## src/rtl/patgen_pkg.sv

```systemverilog
// Shared types and constants for the AXI4-Stream pattern generator.
// Optional PATGEN_THROTTLE_EN build adds inter-beat gaps in axis_pattern_gen.
package patgen_pkg;

  typedef enum logic [1:0] {
    IDLE = 2'd0,
    RUN  = 2'd1,
    DONE = 2'd2
  } state_t;

  localparam logic [63:0] LFSR_TAPS = 64'hD800_0000_0000_0000;

  localparam logic MODE_INCR = 1'b0;
  localparam logic MODE_LFSR = 1'b1;

  // First incrementing beat: byte j = base + j.
  function automatic logic [63:0] incr_first(input logic [7:0] base);
    logic [63:0] d;
    for (int j = 0; j < 8; j++) d[8*j +: 8] = base + 8'(j);
    return d;
  endfunction

  // Next incrementing beat: every byte advances by 8, wrapping per byte.
  function automatic logic [63:0] incr_step(input logic [63:0] d);
    logic [63:0] n;
    for (int j = 0; j < 8; j++) n[8*j +: 8] = d[8*j +: 8] + 8'd8;
    return n;
  endfunction

  function automatic logic [63:0] lfsr_step(input logic [63:0] s);
    return (s >> 1) ^ (s[0] ? LFSR_TAPS : 64'h0);
  endfunction

endpackage

```

## src/rtl/byte_sum8.sv

```systemverilog
// Signed 8-bit sum of the eight bytes of a 64-bit word; every tree stage wraps mod 256.
module byte_sum8 (
  input  logic [63:0]       data,
  output logic signed [7:0] sum
);

  logic [7:0] s01, s23, s45, s67, s0123, s4567;

  assign s01   = data[7:0]   + data[15:8];
  assign s23   = data[23:16] + data[31:24];
  assign s45   = data[39:32] + data[47:40];
  assign s67   = data[55:48] + data[63:56];
  assign s0123 = s01 + s23;
  assign s4567 = s45 + s67;
  assign sum   = s0123 + s4567;

endmodule

```

## src/rtl/axis_pattern_gen.sv

```systemverilog
// AXI4-Stream burst pattern generator (incrementing bytes or 64-bit LFSR) with a running
// expected byte-sum. Define PATGEN_THROTTLE_EN to add the gap input for inter-beat idle cycles.
module axis_pattern_gen
  import patgen_pkg::*;
#(
  parameter int B     = 64,
  parameter int LEN_W = 32
) (
  input  logic             clk,
  input  logic             rstn,
  input  logic             start,
  input  logic [LEN_W-1:0] len,
  input  logic [B-1:0]     seed,
  input  logic             mode,
`ifdef PATGEN_THROTTLE_EN
  input  logic [7:0]       gap,
`endif
  output logic             m_axis_tvalid,
  output logic [B-1:0]     m_axis_tdata,
  input  logic             m_axis_tready,
  output logic             m_axis_tlast,
  output logic             busy,
  output logic             done,
  output logic [LEN_W-1:0] beat_cnt,
  output logic [31:0]      exp_sum
);

  state_t           state_q, state_d;
  logic [LEN_W-1:0] len_q;
  logic             mode_q;
  logic [B-1:0]     pat_q;
  logic [LEN_W-1:0] beat_cnt_q;
  logic [31:0]      exp_sum_q;
  logic             gap_clear;
  logic             hs;
  logic             last_beat;
  logic             accept;
  logic signed [7:0] bsum;

  byte_sum8 u_sum (
    .data(pat_q),
    .sum (bsum)
  );

  assign hs        = m_axis_tvalid & m_axis_tready;
  assign last_beat = (beat_cnt_q == len_q - LEN_W'(1));
  assign accept    = (state_q == IDLE) & start;

`ifdef PATGEN_THROTTLE_EN
  logic [7:0] gap_q, gap_cnt_q;

  assign gap_clear = (gap_cnt_q == 8'd0);

  always_ff @(posedge clk) begin
    if (!rstn) begin
      gap_q     <= '0;
      gap_cnt_q <= '0;
    end else if (accept) begin
      gap_q     <= gap;
      gap_cnt_q <= '0;
    end else if (hs) begin
      gap_cnt_q <= last_beat ? 8'd0 : gap_q;
    end else if (!gap_clear) begin
      gap_cnt_q <= gap_cnt_q - 8'd1;
    end
  end
`else
  assign gap_clear = 1'b1;
`endif

  // NOTE: every output gets a default before the case so no path can infer a latch.
  always_comb begin
    state_d       = state_q;
    busy          = 1'b0;
    done          = 1'b0;
    m_axis_tvalid = 1'b0;
    m_axis_tlast  = 1'b0;
    case (state_q)
      IDLE: if (start) state_d = (len == '0) ? DONE : RUN;
      RUN: begin
        busy          = 1'b1;
        m_axis_tvalid = gap_clear;
        m_axis_tlast  = gap_clear & last_beat;
        if (hs && last_beat) state_d = DONE;
      end
      DONE: begin
        done    = 1'b1;
        state_d = IDLE;
      end
      default: state_d = IDLE;
    endcase
  end

  // NOTE: state registers use non-blocking assignments so all flops update from pre-edge values.
  always_ff @(posedge clk) begin
    if (!rstn) begin
      state_q    <= IDLE;
      len_q      <= '0;
      mode_q     <= MODE_INCR;
      pat_q      <= '0;
      beat_cnt_q <= '0;
      exp_sum_q  <= '0;
    end else begin
      state_q <= state_d;
      if (accept) begin
        len_q      <= len;
        mode_q     <= mode;
        beat_cnt_q <= '0;
        exp_sum_q  <= '0;
        if (mode == MODE_LFSR) pat_q <= (seed == '0) ? B'(1) : seed;
        else                   pat_q <= incr_first(seed[7:0]);
      end else if (hs) begin
        beat_cnt_q <= beat_cnt_q + LEN_W'(1);
        exp_sum_q  <= exp_sum_q + {{24{bsum[7]}}, bsum};
        pat_q      <= (mode_q == MODE_LFSR) ? lfsr_step(pat_q) : incr_step(pat_q);
      end
    end
  end

  assign m_axis_tdata = pat_q;
  assign beat_cnt     = beat_cnt_q;
  assign exp_sum      = exp_sum_q;

endmodule

```

## config.mk

```make
export PLATFORM = ihp-sg13g2
export DESIGN_NAME = axis_pattern_gen
export DESIGN_NICKNAME = d
export VERILOG_FILES = /design/src/rtl/patgen_pkg.sv /design/src/rtl/byte_sum8.sv /design/src/rtl/axis_pattern_gen.sv
export SDC_FILE = /design/constraint.sdc
export NUM_CORES = 1
export LEC_CHECK = 0
export BUFFER_PORTS_ARGS = -buffer_cell sg13g2_buf_2
export CAP_MARGIN = 20
export CORE_MARGIN = 20
export CORE_UTILIZATION = 45
export DETAILED_ROUTE_END_ITERATION = 10
export PLACE_DENSITY_LB_ADDON = 0.2
export RECOVER_POWER = 100
export SLEW_MARGIN = 20
export SYNTH_ARGS = -nofsm -noshare
export SYNTH_HDL_FRONTEND = slang
export SYNTH_SLANG_ARGS = --single-unit
```

## constraint.sdc

```tcl
create_clock -name clk -period 3.3 [get_ports clk]
set_input_delay 0 -clock clk [delete_from_list [all_inputs] [get_ports clk]]
set_output_delay 0 -clock clk [all_outputs]
set_load 0.005 [all_outputs]
```

# Yosys cells after proc, flatten, opt, wreduce, memory -nomap -nowiden
# Index checks and enable logic that the tools add are counted.
# op_classes
add_sub_neg	25
eq_ne	5
muxes	13
bitwise	4
n_reduce_logical	7
# ops
cell	n
64-bit two-way mux	6
8-bit by 4-bit adder with 8-bit output, second input constant	8
64-bit zero test	1
63-bit by 64-bit bitwise XOR with 64-bit output	1
8-bit adder	7
32-bit by 1-bit adder with 32-bit output, second input constant	1
32-bit adder	1
8-bit by 3-bit adder with 8-bit output, second input constant	4
32-bit == test	1
32-bit zero test	1
32-bit by 1-bit subtractor with 32-bit output, second input constant	1
8-bit by 2-bit adder with 8-bit output, second input constant	2
8-bit by 1-bit adder with 8-bit output, second input constant	1
2-bit two-way mux	3
2-bit != test, second input constant	2
2-bit one-hot mux with 2 select lines	1
1-bit two-way mux	3
1-bit AND	2
2-bit by 1-bit == test with 1-bit output, second input constant	1
2-bit == test, second input constant	1
2-bit zero test	1
2-bit AND reduction	1
2-bit nonzero test	1
2-bit OR reduction	1
2 further kinds	2
# totals
regBits	163
in_bits	101
word_cells	60

# Longest topological paths before layout
# Gate-level depths: netlist (run 1).
# logic_depth
depth_word	6
ltp_mapped	26

# Modules after synthesis
# From an unflattened synthesis (run 1), not the netlist that was laid out.
# unflattened
hier_cells	1930
hier_area_um2	25512.5
# by_module_without_submodules
module	instances	cells_each	area_each_um2	seq_area_each_um2
axis_pattern_gen	1	1603	21782.5	7985.2
byte_sum8	1	327	3730.1	0.0

# Worst setup path after synthesis (run 1)
# No wires, ideal clock.
# synth_timing
kind	flip-flop to flip-flop
from	reg pat_q[34] (netlist: m_axis_tdata[34])
to	reg exp_sum_q[13] (netlist: exp_sum[13])
setup_ns	0.126
arrival_time_ns	2.948
t_required_ns	3.174
setup_slack_ns	0.226
stages_incl_launch_ff	24
path_cell_list	dfrbpq_1 -> buf_8 -> xnor2_1 -> xor2_1 -> xnor2_1 -> xnor2_1 -> xnor2_1 -> buf_8 -> nor3_1 -> buf_4 -> or2_1 -> o21ai_1 -> or4_1 -> buf_1 -> a221oi_1 -> nor3_2 -> a221oi_1 -> buf_4 -> buf_16 -> and2_1 -> buf_2 -> mux2_1 -> or3_1 -> a21oi_1
# synth_via
elab_chain_len	4
# synth_lines
element	line_no	text
start, declared	axis_pattern_gen.sv:31	logic [B-1:0] pat_q;
start signal, assigned	axis_pattern_gen.sv:110	if (mode == MODE_LFSR) pat_q <= (seed == '0) ? B'(1) : seed;
start signal, assigned	axis_pattern_gen.sv:111	else pat_q <= incr_first(seed[7:0]);
start signal, assigned	axis_pattern_gen.sv:115	pat_q <= (mode_q == MODE_LFSR) ? lfsr_step(pat_q) : incr_step(pat_q);
8-bit adder	byte_sum8.sv:11	assign s45 = data[39:32] + data[47:40];
8-bit adder	byte_sum8.sv:14	assign s4567 = s45 + s67;
8-bit adder	byte_sum8.sv:15	assign sum = s0123 + s4567;
32-bit adder	axis_pattern_gen.sv:114	exp_sum_q <= exp_sum_q + {{24{bsum[7]}}, bsum};
end signal, assigned	axis_pattern_gen.sv:114	
end, declared	axis_pattern_gen.sv:33	logic [31:0] exp_sum_q;
# Every way passes these cells.
# A chain may end at the register's enable or synchronous reset.

# Final worst setup path (run 1)
# layout_timing
from	reg pat_q[10] (netlist: m_axis_tdata[10])
to	reg exp_sum_q[21] (netlist: exp_sum[21])
# layout_via
elab_chain_len	4
# layout_lines
element	line_no	text
8-bit adder	byte_sum8.sv:9	assign s01 = data[7:0] + data[15:8];
8-bit adder	byte_sum8.sv:13	assign s0123 = s01 + s23;
8-bit adder	byte_sum8.sv:15	
32-bit adder	axis_pattern_gen.sv:114	
# Every way passes these cells.

==> results_dict.tcl, run 1 <==
set metrics [dict create \
    drive_gt1_share_pct 11.25 \
    syn_avg_cell_area_um2 12.86 \
    use_metal3_pct 18.48 \
    dp.cells 2393 \
    insertedDiodeCount 0 \
    die_w_um 284.3 \
    initial_core_util_pct 46.23 \
    tightest_slew_ns 0.6798 \
    cts_buffer_depth 3 \
    syn-cell-area_um2 26850 \
    worst_r2r_startpoint "m_axis_tdata[10]$_SDFFE_PN0P_" \
    crit_arrival_ns 3.46 \
    portBuffers 232 \
    grt_max_degree 17 \
    route.vias.total 16180 \
    cap_violations 0 \
    period_share_pct 96.96 \
    route.metal3.wl_mm 32.27 \
    ant_nets 0 \
    hold_viol 0 \
    grt_use_metal2_pct 28.70 \
    hold_ws_ns 0.02994 \
    violations "max-fanout violations" \
    metal4_usage_pct 0.7261 \
    cp_num_cells 19 \
    holdCritPathClass "in2reg" \
    peakVddDrop_uv 8455 \
    clock_sinks 163 \
    grt_pass1_vias 15530 \
    drt_iter0_drc 1146 \
    finalSetupViolCount 0 \
    whs_path_depth 5 \
    ff2ff_path_depth 19 \
    post-route-worst-setup-slack_ns 0.1003 \
    busiest_layer "Metal2" \
    status "complete, but fails checks" \
    num_io_pins 233 \
    crit_path_max_incr_delay_ns 0.29 \
    tritoncts "built" \
    drt_pass1_iterations 5 \
    path_delay_family "XOR/XNOR gates" \
    min_from "seed[1]" \
    leakage_nw 1737 \
    cp-end-kind "register" \
    synthCells 2088 \
    post-route-min-period_ns 3.200 \
    drt_wl_total_mm 74.15 \
    cp_slowest_cell "or4_1" \
    dp_hpwl_mm 57.51 \
    grt_pass1_wl_mm 109.9 \
    final_util_pct 56.62 \
    crit_path_max_fanout 6 \
    synthDistinctLibCells 38 \
    cp_cell_sequence "xnor2_1, xor2_1, xnor2_1, buf_1, a221oi_1, o21ai_1, xnor2_1, mux2_1, or4_1, a21oi_2, nor2_1, a221oi_1, buf_2, buf_1, and3_2, buf_1, a22oi_1, xor2_1, nor2_1" \
    area_growth_pct 22.48 \
    path_clk_slew_ns 0.03 \
    clock.fmax_mhz 312.5 \
    critPathLaunchType "register" \
    final_max_slew_viol_count 0 \
    wl_metal4_mm 4.609 \
    crit_required_ns 3.56 \
    drv_fanout 1 \
    vias_per_cell 6.191 \
    wl_metal2_mm 37.17 \
    rsz0062_at_grt "true" \
    antenna_found_initial 0 \
    cts.htree.levels 5 \
    num_rows 63 \
    nFillCells 3357 \
    r2r_end "exp_sum[21]$_SDFFE_PP0P_" \
    post_drt_wl_per_cell_um 28.38 \
    relSlewSlack_pct 72.89 \
    core_um2 58070 \
    tapcell.inserted 0 \
    place_congestion 0.5921 \
    dieArea_um2 80800 \
    dpl_worst_slack_ns -0.1068 \
    fin_nets 2713 \
    gr-usage-all-layers_pct 11.69 \
    cts_root_buf "buf_8" \
    clock_skew_ns 0.008658 \
    min_to "m_axis_tdata[49]$_SDFFE_PN0P_" \
    yosysWarnings 1 \
    stdcell_count 2613 \
    die_h_um 284.3 \
    r2r_slack_ns 0.10 \
    critPathKind "reg2reg" \
    cp_num_buf_inv 4 \
    numCtsBuffers 49 \
    ys_seq_area_share_pct 29.75 \
    drc 0 \
    grt.overflow.total 0 \
    clk_latency_ns 0.38 \
    power_density_nw_per_um2 291.6 \
    ys_seq_elements 163 \
]
[worst register-to-register path, delay by kind of cell, from the launching register on]
family                 cells  stage delay, ns
AO/OA/AOI/OAI              5            0.66
flip-flops                 1            0.26
XOR/XNOR                   5            0.86
multiplexers               1            0.21
buffers and inverters      4            0.48
AND/OR/NAND/NOR            4            0.62
[final cells by class]
class	instances	area (um^2)	share of cell area (%)
clock buffers	49	1504	4.575
tie cells	163	1183	3.598
repair buffers	597	5521	16.79
inverters	39	212.3	0.6456
multi-input cells	1599	16450	50.02
clock inverters	3	16.33	0.04966
flip-flops and latches	163	7998	24.32
[kinds of logic after synthesis]
family / count (synthesis) / synth area share [%]
compound gates: 507 / 19.00
flops: 163 / 29.75
mux: 32 / 2.163
other cells: 1 / 0.02704
buf+inv: 325 / 9.794
xor+xnor: 209 / 11.30
simple gates: 851 / 27.97
[metal layers]
metal / vias up / share of wire (%)
Metal1: 8117 / -
Metal2: 7407 / 50
Metal3: 642 / 44
Metal4: 12 / 6.2
Metal5: - / 0.13
[cell usage in the layout, fill, tap and decap left out, types with 16 or more instances in the layout]
cell,count
nor2b_1,37
nor2_1,174
dlygate4sd3_1,88
and2_1,32
or2_1,22
nand3_1,68
buf_2,179
dfrbpq_1,156
buf_16,16
a21o_1,40
buf_8,37
mux2_1,31
a21oi_1,186
nor4_1,41
buf_1,326
nor3_1,51
nand4_1,37
o21ai_1,172
nand2_1,233
xnor2_1,141
and3_1,22
a221oi_1,45
tiehi,163
or3_1,21
nand2b_1,45
a22oi_1,55
inv_1,42
xor2_1,68
[how the worst max path moves through the flow]
stage / startpoint / end
global placement: len_q[0]$_SDFFE_PN0P_ / state_q[1]$_SDFFE_PN0P_
finish: m_axis_tdata[10]$_SDFFE_PN0P_ / exp_sum[21]$_SDFFE_PP0P_
detailed placement: len_q[0]$_SDFFE_PN0P_ / state_q[1]$_SDFFE_PN0P_
global route: m_axis_tdata[34]$_SDFFE_PN0P_ / exp_sum[26]$_SDFFE_PP0P_
CTS: m_axis_tdata[41]$_SDFFE_PN0P_ / exp_sum[14]$_SDFFE_PP0P_
floorplan: m_axis_tdata[34]$_SDFFE_PN0P_ / exp_sum[13]$_SDFFE_PP0P_
[repair_timing]
| action | 4_1_cts | 5_1_grt |
|---|---|---|
| hold buffers | 88 | 0 |
| endpoints found under the setup margin | 12 | 30 |
| pin swaps | 6 | 67 |
| setup buffers | 6 | 75 |
| gates resized for setup | 7 | 56 |
| endpoints found under the hold margin | 88 | 0 |
[sequential cells by signal, indices dropped and copies added (netlist names)]
signal        cells
beat_cnt         32
exp_sum          32
len_q            32
m_axis_tdata     64
mode_q            1
state_q           2
[cells in the mapped netlist, drive strengths merged]
master / n / area share, %
and2: 33 / 1.1
nor4: 53 / 2.3
and3: 23 / 1.1
and4: 10 / 0.54
inv: 39 / 0.79
or2: 22 / 0.74
o21ai: 172 / 5.8
nand3b: 9 / 0.43
dfrbpq: 163 / 30
nor2b: 40 / 1.4
mux2: 32 / 2.2
nand2: 236 / 6.4
nor2: 183 / 5.0
a22oi: 55 / 2.2
or4: 6 / 0.32
tiehi: 1 / 0.027
nor3: 63 / 2.3
nand4: 37 / 1.5
nand3: 68 / 2.3
or3: 22 / 1.0
xnor2: 141 / 7.6
a21oi: 193 / 6.5
a221oi: 45 / 2.4
xor2: 68 / 3.7
buf: 286 / 9.0
nand2b: 46 / 1.6
a21o: 42 / 2.0
[power by group]
group          internal (mW)  total, mW  switching [mW]
registers               2.92       3.08           0.157
clock network           1.44       2.16           0.717
logic                   1.84       4.35            2.50
[metrics by stage]
| stage | power [mW] | setup TNS [ns] | cell area [um^2] |
|---|---|---|---|
| finish | 9.587 | 0 | 32880 |
| global placement | 6.850 | -0.05794 | 29140 |
| detailed placement | 6.941 | -0.2365 | 29140 |
| global route | 10.15 | -1.548 | 32880 |
| CTS | 9.205 | 0 | 32190 |
| floorplan | 6.279 | 0 | 28020 |
(Power assumes the default switching activity.)
==> run 2, diff against run 1 <==
==> constraint.sdc (replaced) <==
create_clock -name clk -period 2.61 [get_ports clk]
set_input_delay 0 -clock clk [delete_from_list [all_inputs] [get_ports clk]]
set_output_delay 0 -clock clk [all_outputs]
set_load 0.005 [all_outputs]
==> run 2 against run 1 <==
  * The run ends with max-fanout violations, negative setup slack unresolved
  * Core utilization rose by 4.5 points
  * Non-clock buffer count rose by 307
  * Clock skew decreased by 0.0017 ns
  * Flip-flop and latch count did not move
  * Clock power rose by 27%
  * Count of clock-buffer cells in the layout increased by 1
  * First-iteration DRC count grew 5.4%
  * Sequential share of layout area is 1.8 points lower
  * Wire length increased by 2.7%
  * Total power increased by 40%
  * Critical path depth increased by 6
  * Register-to-register slack worse by 0.64 ns
  * Critical path type unchanged
  * Largest power group unchanged
==> results_dict.tcl, run 2 (synthesized netlist as in run 1, its figures left out) <==
set metrics [dict create \
    dp.cells 2688 \
    crit_arrival_ns 3.41 \
    nFillCells 3252 \
    worst_r2r_startpoint "m_axis_tdata[9]$_SDFFE_PN0P_" \
    tritoncts "built" \
    critPathKind "reg2reg" \
    status "complete, but fails checks" \
    clock_sinks 163 \
    grt.overflow.total 0 \
    drive_gt1_share_pct 14.10 \
    drt_wl_total_mm 76.14 \
    layout_commonest_cell "buf_1" \
    cts.htree.levels 5 \
    drv_fanout 1 \
    clk_latency_ns 0.39 \
    stdcell_count 2921 \
    startpoint "m_axis_tdata[9]$_SDFFE_PN0P_" \
    final_max_slew_viol_count 0 \
    r2r_end "exp_sum[11]$_SDFFE_PP0P_" \
    power_density_nw_per_um2 378.6 \
    die_w_um 284.3 \
    clock_skew_ns 0.007006 \
    grt_pass1_vias 16790 \
    initial_core_util_pct 46.23 \
    critPathLaunchType "register" \
    post-route-worst-setup-slack_ns -0.5394 \
    relSlewSlack_pct 76.89 \
    violations "max-fanout violations, negative setup slack" \
    ff2ff_path_depth 25 \
    dpl_cell_area_um2 31460 \
    fin_nets 3020 \
    clock.fmax_mhz 317.5 \
    drt_iter0_drc 1208 \
    area_growth_pct 32.30 \
    gr-usage-all-layers_pct 12.12 \
    post_drt_wl_per_cell_um 26.07 \
    cap_violations 0 \
    hold_ws_ns 0.03895 \
    dp_hpwl_mm 59.30 \
    antenna_found_initial 0 \
    place_congestion 0.5889 \
    ant_nets 0 \
    drc 0 \
    num_rows 63 \
    portBuffers 232 \
    tightest_slew_ns 0.5795 \
    grt_pass1_wl_mm 115.1 \
    post-route-min-period_ns 3.149 \
    fin_area_um2 35520 \
    die_h_um 284.3 \
    tapcell.inserted 0 \
    core_um2 58070 \
    crit_required_ns 2.87 \
    final_cell_mix "buf_1 (536), buf_2 (268), nand2_1 (233)" \
    holdCritPathClass "in2reg" \
    largest_reg_flops 64 \
    route.vias.total 17400 \
    peakVddDrop_uv 9496 \
    final_util_pct 61.16 \
    crit_path_max_fanout 6 \
    path_clk_slew_ns 0.03 \
    dieArea_um2 80800 \
    cp-end-kind "register" \
    grt_max_degree 17 \
    hold_viol 0 \
    cp-endpoint "exp_sum[11]$_SDFFE_PP0P_" \
    insertedDiodeCount 0 \
    drt_pass1_iterations 6 \
    dpl_worst_slack_ns -0.4918 \
    cts_buffer_depth 3 \
    rsz0062_at_grt "true" \
    cts_root_buf "buf_8" \
    numCtsBuffers 49 \
    r2r_slack_ns -0.54 \
    vias_per_cell 5.956 \
    finalSetupViolCount 30 \
    num_io_pins 233 \
    leakage_nw 1600 \
    period_share_pct 120.7 \
]
## run 2: worst min-delay path by stage
stage / start / endpoint / cells past startpoint
after global routing: seed[28] / m_axis_tdata[28]$_SDFFE_PN0P_ / 5
final: seed[49] / m_axis_tdata[49]$_SDFFE_PN0P_ / 4
after floorplan: len[0] / len_q[0]$_SDFFE_PN0P_ / 2
after CTS: seed[28] / m_axis_tdata[28]$_SDFFE_PN0P_ / 5
after detailed placement: len[0] / len_q[0]$_SDFFE_PN0P_ / 3
after global placement: len[10] / len_q[10]$_SDFFE_PN0P_ / 3
## run 2: routing by layer
metal   wire (um)  vias to the layer above  GRT usage (%)
Metal5         33                        -              0
Metal4       5356                        6         0.7154
Metal3      32700                      764          18.73
Metal2      38060                     7884          30.32
Metal1          -                     8743              -
## run 2: metrics by stage
step                TNS, ns  power [mW]
floorplan            -8.198       7.989
global placement     -8.714       9.557
detailed placement   -11.54       9.743
CTS                  -9.775       13.12
global route         -21.87       14.26
finish               -13.53       13.45
## run 2: cell type report
| cell class | count | area [um^2] | area share (%) |
|---|---|---|---|
| clock buffer | 50 | 1511 | 4.255 |
| tie | 163 | 1183 | 3.331 |
| sequential | 163 | 8005 | 22.54 |
| multi-input combinational | 1599 | 16530 | 46.55 |
| inverter | 39 | 212.3 | 0.5977 |
| clock inverter | 3 | 16.33 | 0.04598 |
| timing repair buffer | 904 | 8056 | 22.68 |
## run 2: report_power, final
group | switching (mW) | internal, mW | total (mW)
combinational | 3.59 | 3.26 | 6.85
clock | 0.912 | 1.83 | 2.74
sequential | 0.159 | 3.70 | 3.86
total | 4.66 | 8.78 | 13.4
## run 2: worst max-delay path: stages, from the launching register on
cell and delay [ns]:
dfrbpq_2 0.20, xnor2_1 0.13, xnor2_1 0.21, o21ai_1 0.14, buf_1 0.09, a22oi_1 0.10
xnor2_1 0.12, buf_2 0.13, buf_8 0.09, a21o_1 0.10, a22oi_1 0.10, buf_1 0.10
or2_1 0.11, a221oi_1 0.21, nor3_2 0.09, nor3_2 0.12, buf_2 0.12, a22oi_1 0.09
buf_2 0.13, buf_2 0.09, buf_8 0.07, a21oi_2 0.11, a22oi_1 0.12, buf_1 0.09
o21ai_1 0.08, a21oi_1 0.08
## run 2: repair_timing
item	CTS	global route
endpoints found under the hold margin	84	0
setup buffers	61	35
resized for setup	61	21
endpoints found under the setup margin	30	36
hold buffers	87	0
pin swaps	76	53
==> run 3, diff against run 2 <==
--- a/config.mk
+++ b/config.mk
@@ -8,7 +8,7 @@
 export BUFFER_PORTS_ARGS = -buffer_cell sg13g2_buf_2
 export CAP_MARGIN = 20
 export CORE_MARGIN = 20
-export CORE_UTILIZATION = 45
+export CORE_UTILIZATION = 54
 export DETAILED_ROUTE_END_ITERATION = 10
 export PLACE_DENSITY_LB_ADDON = 0.2
 export RECOVER_POWER = 100
==> run 3 against run 2 <==
  * The run still ends with max-fanout violations, negative setup slack unresolved
  * Wire length shrank 0.33%
  * Core utilization grew 11 points
  * First-iteration DRC count grew 16%
  * Global-route usage grew 2.0 points
  * Register-to-register slack gained 0.04 ns
  * Design area shrank 1.2%
  * Sequential share of layout area grew 0.29 points
  * Clock skew grew 0.0049 ns
  * Critical path type unchanged
  * Largest cell class unchanged
  * Largest power group unchanged
==> results_dict.tcl, run 3 (synthesized netlist as in run 1, its figures left out) <==
set metrics [dict create \
    peakVddDrop_uv 11350 \
    p_sw_share_pct 35.10 \
    violations "max-fanout violations, negative setup slack" \
    crit_required_ns 2.86 \
    final_cell_mix "buf_1 (644), nand2_1 (228), a21oi_1 (180)" \
    final_util_pct 71.86 \
    ff2ff_path_depth 23 \
    route.vias.total 17750 \
    critPathLaunchType "register" \
    largest_reg_flops 64 \
    drv_fanout 1 \
    finalSetupViolCount 33 \
    cp-end-kind "register" \
    place_congestion 0.5962 \
    post_drt_wl_per_cell_um 26.09 \
    final_max_slew_viol_count 0 \
    fin_nets 3007 \
    drive_gt1_share_pct 10.11 \
    r2r_slack_ns -0.50 \
    power_density_nw_per_um2 376.1 \
    grt_max_degree 17 \
    cts.htree.levels 5 \
    post-route-min-period_ns 3.113 \
    ant_nets 0 \
    worst_r2r_startpoint "m_axis_tdata[33]$_SDFFE_PN0P_" \
    grt.overflow.total 0 \
    crit_arrival_ns 3.36 \
    tightest_slew_ns 0.5644 \
    tritoncts "built" \
    leakage_nw 1068 \
    fin_area_um2 35090 \
    core_um2 48830 \
    num_io_pins 233 \
    clk_latency_ns 0.38 \
    initial_core_util_pct 54.98 \
    status "complete, but fails checks" \
    drt_iter0_drc 1401 \
    cts_root_buf "buf_8" \
    drt_pass1_iterations 5 \
    drc 0 \
    dpl_cell_area_um2 31480 \
    dp_hpwl_mm 58.50 \
    clock.fmax_mhz 321.2 \
    nFillCells 2414 \
    tapcell.inserted 0 \
    grt_pass1_wl_mm 115.3 \
    min_from "seed[55]" \
    r2r_end "exp_sum[30]$_SDFFE_PP0P_" \
    insertedDiodeCount 0 \
    cap_violations 0 \
    rsz0062_at_grt "true" \
    portBuffers 232 \
    vias_per_cell 6.101 \
    die_h_um 263.0 \
    layout_commonest_cell "buf_1" \
    min_to "m_axis_tdata[55]$_SDFFE_PN0P_" \
    drt_wl_total_mm 75.89 \
    period_share_pct 119.3 \
    switching_power_mw 4.631 \
    hold_viol 0 \
    p_comb_share_pct 50.0 \
    pwr-share-seq_pct 29.3 \
    whs_path_depth 5 \
    clock_skew_ns 0.01193 \
    num_rows 58 \
    dieArea_um2 69150 \
    area_growth_pct 30.70 \
    numCtsBuffers 49 \
    p_int_mw 8.563 \
    clkPwrFrac_pct 20.8 \
    relSlewSlack_pct 77.49 \
    grt_pass1_vias 16680 \
    clock_sinks 163 \
    cts_buffer_depth 3 \
    post-route-worst-setup-slack_ns -0.5034 \
    path_clk_slew_ns 0.03 \
    antenna_found_initial 0 \
    die_w_um 263.0 \
    crit_path_max_fanout 6 \
    critPathKind "reg2reg" \
    gr-usage-all-layers_pct 14.15 \
    holdCritPathClass "in2reg" \
]
==> run 3: changes by cell type in the layout (fill, tap and decap cells not counted), moves of 3 or more <==
cell           before  now
dlygate4sd3_1      87   84
nand2_1           233  228
buf_2             268  156
buf_1             536  644
buf_8              46   41
nand2_2             3    8
==> run 3: power groups by stage <==
stage | Sequential (mW) | Combinational (mW) | Clock (mW)
2_1_floorplan | 3.80 | 4.19 | 0
3_3_place_gp | 3.88 | 5.58 | 0
3_5_place_dp | 3.89 | 5.76 | 0
4_1_cts | 3.86 | 6.30 | 2.75
5_1_grt | 3.89 | 7.21 | 2.86
6_report | 3.86 | 6.59 | 2.74
==> run 3: worst max-delay path by stage <==
stage	from	end	cells after the start
after floorplan	m_axis_tdata[19]$_SDFFE_PN0P_	exp_sum[26]$_SDFFE_PP0P_	23
after global placement	m_axis_tdata[16]$_SDFFE_PN0P_	exp_sum[27]$_SDFFE_PP0P_	19
after detailed placement	m_axis_tdata[8]$_SDFFE_PN0P_	exp_sum[16]$_SDFFE_PP0P_	20
after CTS	m_axis_tdata[41]$_SDFFE_PN0P_	exp_sum[31]$_SDFFE_PP0P_	20
after global routing	m_axis_tdata[34]$_SDFFE_PN0P_	exp_sum[30]$_SDFFE_PP0P_	22
final	m_axis_tdata[33]$_SDFFE_PN0P_	exp_sum[30]$_SDFFE_PP0P_	23
==> run 3: repair_timing <==
action / CTS / global route
setup buffers: 50 / 29
hold buffers: 84 / 0
endpoints found under the setup margin: 30 / 35
hold endpoints to repair: 83 / 0
pin swaps: 88 / 61
resized for setup: 57 / 23
==> run 3: cell type report <==
cell class | instances | area [um^2] | share of cell area, %
multi-input combinational | 1599 | 16500 | 47.02
sequential | 163 | 8009 | 22.82
tie | 163 | 1183 | 3.371
clock buffer | 51 | 1519 | 4.328
timing repair buffer | 891 | 7650 | 21.80
inverter | 39 | 212.3 | 0.6050
clock inverter | 3 | 16.33 | 0.04654
==> run 3: worst max-delay path, cell delays in order (launching register included) <==
cell	delay, ns
dfrbpq_1	0.21
buf_2	0.10
a21o_1	0.14
nand3_1	0.08
a22oi_1	0.14
a22oi_1	0.13
xnor2_1	0.12
buf_2	0.11
or2_1	0.12
a22oi_1	0.08
buf_2	0.12
o21ai_1	0.08
a221oi_1	0.26
a221oi_1	0.18
nor3_2	0.15
buf_1	0.11
a22oi_1	0.09
buf_1	0.10
a221oi_1	0.15
buf_2	0.13
buf_1	0.08
nand3_1	0.12
a21o_1	0.13
a21oi_1	0.07
==> run 3: through the flow <==
step | setup TNS (ns) | power, mW | std cells | setup slack (ns) | hold WS [ns]
after floorplan | -8.198 | 7.989 | 2250 | -0.3790 | 0.1058
after global placement | -8.843 | 9.459 | 2692 | -0.3920 | 0.1797
after detailed placement | -11.92 | 9.649 | 2692 | -0.5220 | 0.1827
after CTS | -9.252 | 12.92 | 2880 | -0.3842 | 0.002896
after global routing | -20.08 | 13.95 | 2909 | -0.7491 | 0.007627
final | -12.00 | 13.20 | 2909 | -0.5034 | 0.01801
==> run 3: metal layers <==
metal / GRT usage [%] / up-vias / wire length (um)
Metal5: 0 / - / 24
Metal4: 1.012 / 10 / 6720
Metal3: 20.44 / 959 / 31420
Metal2: 37.11 / 8064 / 37720
Metal1: - / 8716 / -
